**src/rtl/branch_unit.sv**
```systemverilog
// rtl/branch_unit.sv - conditional branch resolver with 2-bit BHT and mispredict counter
//
// Ports:
//   clk, rst_n            clock, asynchronous active-low reset
//   in_valid / in_ready   request handshake
//   is_branch, funct3     request kind and branch condition select
//   rs1_data, rs2_data    compare operands
//   pc, imm, pred_taken   branch address, sign-extended offset, fetch prediction
//   lk_pc / lk_taken      combinational predictor lookup
//   out_valid / out_ready result handshake
//   taken, mispredict,    registered resolution flags
//   illegal, next_pc
//   mispredict_cnt        saturating mispredicted-branch count
module branch_unit #(
  parameter int XLEN      = 32,
  parameter int BHT_DEPTH = 16
) (
  input  logic            clk,
  input  logic            rst_n,
  input  logic            in_valid,
  output logic            in_ready,
  input  logic            is_branch,
  input  logic [2:0]      funct3,
  input  logic [XLEN-1:0] rs1_data,
  input  logic [XLEN-1:0] rs2_data,
  input  logic [XLEN-1:0] pc,
  input  logic [XLEN-1:0] imm,
  input  logic            pred_taken,
  input  logic [XLEN-1:0] lk_pc,
  output logic            lk_taken,
  output logic            out_valid,
  input  logic            out_ready,
  output logic            taken,
  output logic            mispredict,
  output logic            illegal,
  output logic [XLEN-1:0] next_pc,
  output logic [15:0]     mispredict_cnt
);

  localparam int BHT_IDX = $clog2(BHT_DEPTH);

  logic            out_valid_q, out_valid_d;
  logic            taken_q, mispredict_q, illegal_q;
  logic [XLEN-1:0] next_pc_q;
  logic [15:0]     cnt_q, cnt_d;
  logic [1:0]      bht_q [BHT_DEPTH];

  logic               accept;
  logic               legal;
  logic               cond;
  logic               taken_c, illegal_c, mispredict_c;
  logic [XLEN-1:0]    next_pc_c;
  logic [BHT_IDX-1:0] upd_idx, lk_idx;
  logic               bht_we;
  logic [1:0]         bht_cur, bht_d;

  assign in_ready = !out_valid_q || out_ready;
  assign accept   = in_valid && in_ready;

  // funct3 010/011 are the only reserved encodings
  assign legal = (funct3 != 3'b010) && (funct3 != 3'b011);

  always_comb begin
    cond = 1'b0;
    case (funct3)
      3'b000:  cond = (rs1_data == rs2_data);
      3'b001:  cond = (rs1_data != rs2_data);
      3'b100:  cond = ($signed(rs1_data) <  $signed(rs2_data));
      3'b101:  cond = ($signed(rs1_data) >= $signed(rs2_data));
      3'b110:  cond = (rs1_data <  rs2_data);
      3'b111:  cond = (rs1_data >= rs2_data);
      default: cond = 1'b0;
    endcase
  end

  assign taken_c      = is_branch && legal && cond;
  assign illegal_c    = is_branch && !legal;
  assign mispredict_c = is_branch && legal && (taken_c ^ pred_taken);
  assign next_pc_c    = taken_c ? (pc + imm) : (pc + XLEN'(4));

  // Predictor indexing skips the two always-zero instruction alignment bits
  assign upd_idx  = pc[BHT_IDX+1:2];
  assign lk_idx   = lk_pc[BHT_IDX+1:2];
  // Reads the registered table, so a same-cycle update is not visible yet
  assign lk_taken = bht_q[lk_idx][1];

  assign bht_we  = accept && is_branch && legal;
  assign bht_cur = bht_q[upd_idx];

  always_comb begin
    bht_d = bht_cur;
    if (taken_c) begin
      if (bht_cur != 2'b11) bht_d = bht_cur + 2'b01;
    end else begin
      if (bht_cur != 2'b00) bht_d = bht_cur - 2'b01;
    end
  end

  always_comb begin
    out_valid_d = out_valid_q;
    if (accept)         out_valid_d = 1'b1;
    else if (out_ready) out_valid_d = 1'b0;
  end

  always_comb begin
    cnt_d = cnt_q;
    if (accept && mispredict_c && (cnt_q != 16'hFFFF)) cnt_d = cnt_q + 16'd1;
  end

  always_ff @(posedge clk or negedge rst_n) begin
    if (!rst_n) begin
      out_valid_q  <= 1'b0;
      taken_q      <= 1'b0;
      mispredict_q <= 1'b0;
      illegal_q    <= 1'b0;
      next_pc_q    <= '0;
      cnt_q        <= '0;
      for (int i = 0; i < BHT_DEPTH; i++) bht_q[i] <= 2'b01;
    end else begin
      out_valid_q <= out_valid_d;
      cnt_q       <= cnt_d;
      if (accept) begin
        taken_q      <= taken_c;
        mispredict_q <= mispredict_c;
        illegal_q    <= illegal_c;
        next_pc_q    <= next_pc_c;
      end
      if (bht_we) bht_q[upd_idx] <= bht_d;
    end
  end

  assign out_valid      = out_valid_q;
  assign taken          = taken_q;
  assign mispredict     = mispredict_q;
  assign illegal        = illegal_q;
  assign next_pc        = next_pc_q;
  assign mispredict_cnt = cnt_q;

endmodule
```
**config.mk**
```make
export PLATFORM = ihp-sg13g2
export DESIGN_NAME = branch_unit
export DESIGN_NICKNAME = d
export VERILOG_FILES = /design/src/rtl/branch_unit.sv
export SDC_FILE = /design/constraint.sdc
export NUM_CORES = 1
export LEC_CHECK = 0
export BUFFER_PORTS_ARGS = -buffer_cell sg13g2_buf_2
export CORE_MARGIN = 30
export CORE_UTILIZATION = 30
export DETAILED_ROUTE_END_ITERATION = 8
export GPL_TIMING_DRIVEN = 0
export MAX_ROUTING_LAYER = Metal4
export RECOVER_POWER = 100
export SYNTH_ARGS = -nofsm -noshare
export SYNTH_HDL_FRONTEND = slang
export SYNTH_SLANG_ARGS = --single-unit
```
**constraint.sdc**
```tcl
create_clock -name clk -period 3 [get_ports clk]
set_clock_uncertainty 0.1 [all_clocks]
set_input_delay 0.15 -clock clk [delete_from_list [all_inputs] [get_ports clk]]
set_output_delay 0.15 -clock clk [all_outputs]
set_load 0.005 [all_outputs]
```
==> summary.md, run 1 <==
| Metric | Value |
|---|---|
| Placed wire-length estimate | 30700 um |
| Post-Syn Area per Cell | 13.9 um^2 |
| Most area-consuming cells after synthesis | dfrbpq_1, xnor2_1, o21ai_1 |
| Max VDD drop | 0.00336 V |
| Area after DPL | 14300 um^2 |
| WL/cell | 31.4 um |
| Sum Neg Setup Slack | 0 ns |
| Worst setup path category | primary input to register |
| #FFs+latches synth | 84 |
| 1st-iter DRT viols | 439 |
| Global-route wire length before repair | 51900 um |
| Layout cell share with drive strength beyond 1 | 11.8% |
| Max Root-Sink Buffers | 2 |
| RSZ-0062 raised after global routing | no |
| Power consumption | 3.70 mW |
| Yosys cell types | 32 |
| H-tree levels | 4 |
| Antenna Violating Nets Remaining | 0 |
| Die width | 265 um |
| Core Footprint | 41700 um^2 |
| Top FF cell, synth | dfrbpq_1 |
| CP Data Arrival Time | 2.88 ns |
| Final global-route overflow total | 0 |
| Max-slew violation count | 0 |
| Root Buffer | buf_8 |
| Worst Tran Pin Value | 0.373 ns |
| Full die area | 70200 um^2 |
| DIE HEIGHT | 265 um |
| Final antenna diode count | 0 |
| Post CTS Setup Buffer Count | 0 |
| I/O pin count | 223 |
| Area taken by flip-flops and latches | 4120 um^2 |
| DR pass1 iterations | 4 |
| Core Util, Final | 36.3% |
| Power Internal | 2.87 mW |
| Synthesized Nets | 1077 |
| Area growth, synth to finish | 20.0% |
| Cell with the most instances after synthesis | nand2_1 |
| Num Clock Sinks | 84 |
| Sequential fraction of the synthesis area | 32.6% |
| Share of the synthesized area in the top cell type | 32.6% |
| Slowest CP cell | nand4_1 |
| FMAX | 0.357 GHz |
| Starting density of the core | 30.2% |
| # fillers | 2762 |
| Final Hold Vio Count | 0 |
| Post-Synthesis Cells | 908 |
| CTS tree | built |
| # port buffers | 161 |
| Crit Path Max Fanout | 8 |
| CP required | 3.08 ns |
| CP Cell Sequence | buf_1 > buf_1 > nand4_1 > nor2_1 > nand3_1 > nor3_1 > nand4_1 > nor4_1 > and4_1 > nand4_1 > xnor2_1 > a21oi_1 > a22oi_1 |
| DRC | 0 |
| Max incr delay on CP | 0.35 ns |
| CP most frequent cell | nand4_1 |
| Pins over their fanout limit | 1 |
| Tot GR Track Use | 9.18% |
| Cell Rows | 54 |
| WL final | 35900 um |
| Vias in the first global route | 7099 |
| Status | finished with violations |
| Rel. slew slack | 85.1% |
| Commonest cells in the netlist | nand2_1, o21ai_1, dfrbpq_1 |
| Placer Congestion | 0.707 |
| Area of the multi-input gates | 7750 um^2 |
| Fin nets | 1301 |
| Power share of the clock group | 32.3% |
| Sw power | 0.826 mW |
| Violations in the final reports | max-fanout violations |
| Register-to-register setup slack | 1.11 ns |
| Period utilization | 93.3% |
| Antenna violations before repair | 0 |
| Tap cells | 0 |
| Clock-pin slew on the worst setup and hold paths | 0.03 ns |
| Max-cap violations | 0 |
| Min Tclk post-route | 2.80 ns |
| Yosys top cell by area | dfrbpq_1 |
| Gate power share | 18.8% |
| Worst min path class | primary input to register |
| Sequential share of power | 48.9% |
| Clock Latency Late Sink | 0.30 ns |
| Inserted Clock Buffers | 17 |
| Setup crit end kind | register |
| Via density | 6.23 |
| Cell Area, Synth | 12600 um^2 |
| Pwr Density | 245 nW/um^2 |
| P_leak | 1730 nW |
| Switching share of power | 22.3% |
| Synth warn | 1 |
| Vias | 7111 |
| Post-route cell area | 15100 um^2 |
| CP Launch Type | primary input |
| Count of final setup violators | 0 |
| Pin count of the biggest net entering global routing | 17 |
power by group through the flow:
stage / clock network [mW] / logic (mW) / registers (mW)
2_1_floorplan: 0 / 0.417 / 1.81
3_3_place_gp: 0 / 0.687 / 1.82
3_5_place_dp: 0 / 0.716 / 1.83
4_1_cts: 1.21 / 0.724 / 1.81
5_1_grt: 1.26 / 0.771 / 1.83
6_report: 1.20 / 0.696 / 1.81
cells by family (layout without fill, tap and decap cells):
| family | Yosys count | in the layout | synth area share (%) |
|---|---|---|---|
| DFF | 84 | 84 | 32.6 |
| muxes | 51 | 51 | 9.72 |
| xor gates and xnor gates | 93 | 93 | 10.7 |
| AOI/OAI and AO/OA | 192 | 192 | 15.0 |
| and+or+nand+nor | 377 | 377 | 26.1 |
| buffers and inverters | 111 | 345 | 5.79 |
routing by layer:
layer	GRT usage [%]	vias up	wire, um
Metal1	-	3652	-
Metal3	10.4	146	15600
Metal4	0.0372	0	781
Metal2	16.8	3313	19400
Metal5	-	-	0
worst paths after layout:
path,start,endpoint,depth (start not counted)
setup / recovery,pc[2],next_pc[31],13
hold / removal,is_branch,illegal,4
setup reg to reg,out_valid,mispredict_cnt[4],9
hold reg to reg,next_pc[26],next_pc[26],2
max in group asynchronous,rst_n,taken,6
min in group asynchronous,rst_n,next_pc[0],3
repair_timing:
item	in CTS	in global routing
hold buffers	5	0
hold endpoints to repair	4	0
endpoints found under the setup margin	0	4
resized for setup	0	1
sequential cells by signal, indices dropped and copies added (netlist names):
signal and flops:
next_pc 32, bht_q 32, taken 1, out_valid 1
mispredict 1, illegal 1, mispredict_cnt 16
layout by cell type (no fill, tap or decap), types with 41 or more instances in the layout:
master    instances
nor2_1           77
a21oi_1          60
nand2_1          95
xnor2_1          59
o21ai_1          92
nand2b_1         41
inv_1            60
buf_2           111
dfrbpq_1         84
buf_1           152
critical path, delay by kind of cell:
| kind | cells | cell delay [ns] |
|---|---|---|
| AO/OA/AOI/OAI | 2 | 0.15 |
| XOR/XNOR | 1 | 0.13 |
| buffers and inverters | 2 | 0.42 |
| AND/OR/NAND/NOR | 8 | 2.02 |
metrics by stage:
step / setup WS [ns] / hold WS (ns) / instances
3_5_place_dp: -0.0981 / 0.176 / 1108
6_report: 0.202 / 0.0285 / 1142
4_1_cts: 0.229 / 0.0119 / 1142
3_3_place_gp: 0.171 / 0.171 / 1069
2_1_floorplan: 0.722 / 0.147 / 908
5_1_grt: 0.0535 / 0.0278 / 1142
area by class of cell:
class                   count  share of cell area, %
multi-input cells         713                   51.2
clock inverters            12                  0.432
inverters                  48                   1.73
flip-flops and latches     84                   27.2
plain buffers              63                   3.07
repair buffers            205                   11.4
clock buffers              17                   4.95
Power figures use the tool's default switching activity.
==> inputs of run 2 (changes only) <==
--- a/config.mk
+++ b/config.mk
@@ -8,10 +8,11 @@
 export BUFFER_PORTS_ARGS = -buffer_cell sg13g2_buf_2
 export CORE_MARGIN = 30
 export CORE_UTILIZATION = 30
+export CTS_BUF_LIST = sg13g2_buf_16
 export DETAILED_ROUTE_END_ITERATION = 8
 export GPL_TIMING_DRIVEN = 0
-export MAX_ROUTING_LAYER = Metal4
 export RECOVER_POWER = 100
+export SKIP_LAST_GASP = 1
 export SYNTH_ARGS = -nofsm -noshare
 export SYNTH_HDL_FRONTEND = slang
 export SYNTH_SLANG_ARGS = --single-unit
==> run 2 against run 1 <==
The flow still finishes with violations (max-fanout violations). Critical path depth did not move. Non-clock buffer count is 4 lower. Fmax fell by 1.2%. Count of clock-buffer cells in the layout unchanged. Sequential cell count unchanged. Power grew 0.57%. Combinational power about the same. Sequential share of layout area increased by 0.085 points. Final cell count decreased by 0.35%. Sequential power barely moved. Global-route usage decreased by 2.6 points.
==> summary.md, run 2 (synthesis gave the netlist of run 1 again) <==
| Metric | Value |
|---|---|
| Vias | 7104 (was 7111) |
| Tap cells | 0 (unchanged) |
| Status | finished with violations (unchanged) |
| DRC | 0 (unchanged) |
| Metal2 usage | 16.9% (was 16.8%) |
| Antenna violations before repair | 0 (unchanged) |
| Worst min path class | primary input to register (unchanged) |
| Setup ws final | 0.169 ns (was 0.202 ns) |
| P_leak | 1730 nW (about the same) |
| Starting density of the core | 30.2% (unchanged) |
| CTS tree | built (unchanged) |
| Full die area | 70200 um^2 (unchanged) |
| Metal3 usage | 10.3% (was 10.4%) |
| Die width | 265 um (unchanged) |
| Clock Latency Late Sink | 0.22 ns (was 0.30 ns) |
| Dpl cells | 1108 (unchanged) |
| Violations in the final reports | max-fanout violations (unchanged) |
| CP required | 2.99 ns (was 3.08 ns) |
| Global-route wire length before repair | 51700 um (was 51900 um) |
| Layout cell share with drive strength beyond 1 | 12.0% (was 11.8%) |
| Hold path startpoint | out_ready (was is_branch) |
| RSZ-0062 raised after global routing | no (unchanged) |
| H-tree levels | 4 (unchanged) |
| Global routing's busiest layer | Metal2 (unchanged) |
| Min Tclk post-route | 2.83 ns (was 2.80 ns) |
| Period utilization | 94.4% (was 93.3%) |
| Inserted Clock Buffers | 17 (unchanged) |
| Pin count of the biggest net entering global routing | 17 (unchanged) |
| Hold WS | 0.0772 ns (was 0.0285 ns) |
| Post-route cell area | 15100 um^2 (about the same) |
| Cell Rows | 54 (unchanged) |
| DIE HEIGHT | 265 um (unchanged) |
| Area growth, synth to finish | 19.7% (was 20.0%) |
| Placer Congestion | 0.564 (was 0.707) |
| # port buffers | 161 (unchanged) |
| Root Buffer | buf_16 (was buf_8) |
| # fillers | 2766 (was 2762) |
| Max-cap violations | 0 (unchanged) |
| Worst Setup SP | pc[2] (unchanged) |
| Finished Layout Cells | 1138 (was 1142) |
| Rel. slew slack | 85.3% (was 85.1%) |
| Via density | 6.24 (was 6.23) |
| Final Hold Vio Count | 0 (unchanged) |
| DR pass1 iterations | 4 (unchanged) |
| I/O pin count | 223 (unchanged) |
| Crit Path Max Fanout | 8 (unchanged) |
| Power consumption | 3.72 mW (was 3.70 mW) |
| Worst Tran Pin Value | 0.368 ns (was 0.373 ns) |
| FMAX | 0.353 GHz (was 0.357 GHz) |
| Pwr Density | 247 nW/um^2 (was 245 nW/um^2) |
| CP Data Arrival Time | 2.82 ns (was 2.88 ns) |
| Max VDD drop | 0.00332 V (was 0.00336 V) |
| Final antenna diode count | 0 (unchanged) |
| Worst-case reg-to-reg path depth | 9 (unchanged) |
| Commonest non-fill, non-tap cell in the layout | buf_1 (unchanged) |
| Metal4 usage | 0.0372% (unchanged) |
| Min-Delay Path Depth | 3 (was 4) |
| Clock-pin slew on the worst setup and hold paths | 0.03 ns (about the same) |
| Setup crit end kind | register (unchanged) |
| Placed wire-length estimate | 30700 um (unchanged) |
| WL/cell | 31.5 um (was 31.4 um) |
| Antenna Violating Nets Remaining | 0 (unchanged) |
| Max Root-Sink Buffers | 2 (unchanged) |
| Fin nets | 1297 (was 1301) |
| Count of final setup violators | 0 (unchanged) |
| Pins over their fanout limit | 1 (unchanged) |
| Max-slew violation count | 0 (unchanged) |
| Area after DPL | 14300 um^2 (unchanged) |
| CP Launch Type | primary input (unchanged) |
| Num Clock Sinks | 84 (unchanged) |
| Core Footprint | 41700 um^2 (unchanged) |
| Final global-route overflow total | 0 (unchanged) |
| Tot GR Track Use | 6.63% (was 9.18%) |
| Worst setup path category | primary input to register (unchanged) |
| Commonest non-fill, non-tap cells in the layout | buf_1, buf_2, nand2_1, o21ai_1, dfrbpq_1 (unchanged) |
| 1st-iter DRT viols | 424 (was 439) |
| Vias in the first global route | 7070 (was 7099) |
| Reg2reg start | out_valid (unchanged) |
| Post CTS Setup Buffer Count | 0 (unchanged) |
| Dpl ws | -0.0981 ns (unchanged) |
| WL final | 35800 um (was 35900 um) |
## run 2: through the flow
step                util [%]  TNS, ns
floorplan                  -        0
global placement        33.7        0
detailed placement      34.4   -0.661
CTS                     36.4        0
global route            36.1        0
finish                  36.1        0
## run 2: metal layers
metal | routed length [um] | vias up
Metal2 | 19300 | 3311
Metal5 | 0 | -
Metal4 | 962 | 0
Metal3 | 15500 | 148
Metal1 | - | 3645
## run 2: layout make-up
type | instances | area [um^2] | area share [%]
buffer | 63 | 466 | 3.09
clock inverter | 12 | 65.3 | 0.433
inverter | 48 | 261 | 1.73
multi-input combinational | 713 | 7740 | 51.3
timing repair buffer | 201 | 1660 | 11.0
clock buffer | 17 | 771 | 5.11
sequential | 84 | 4120 | 27.3
## run 2: worst paths after layout
kind	endpoint	slack, ns
min	out_valid	0.08
min in group asynchronous	next_pc[0]	0.45
max in group asynchronous	taken	1.74
max	next_pc[31]	0.17
min reg2reg	next_pc[26]	0.18
max reg2reg	mispredict_cnt[4]	1.10
## run 2: worst max-delay path: stages
cell and delay, ns:
buf_2 0.09, buf_1 0.28, nand4_1 0.33, nor2_1 0.18, nand3_1 0.17, nor3_1 0.30
nand4_1 0.28, nor4_1 0.32, and4_1 0.26, nand4_1 0.17, xnor2_1 0.13, a21oi_1 0.09
a22oi_1 0.06
## run 2: report_power, final
group | switching, mW | internal (mW)
registers | 0.0718 | 1.74
clock network | 0.385 | 0.829
logic | 0.373 | 0.322
total | 0.830 | 2.89
## run 2: timing repair
action                                  in CTS  in global routing
endpoints found under the setup margin       0                  8
resized for setup                            0                  2
hold buffers                                 1                  0
hold endpoints to repair                     1                  0
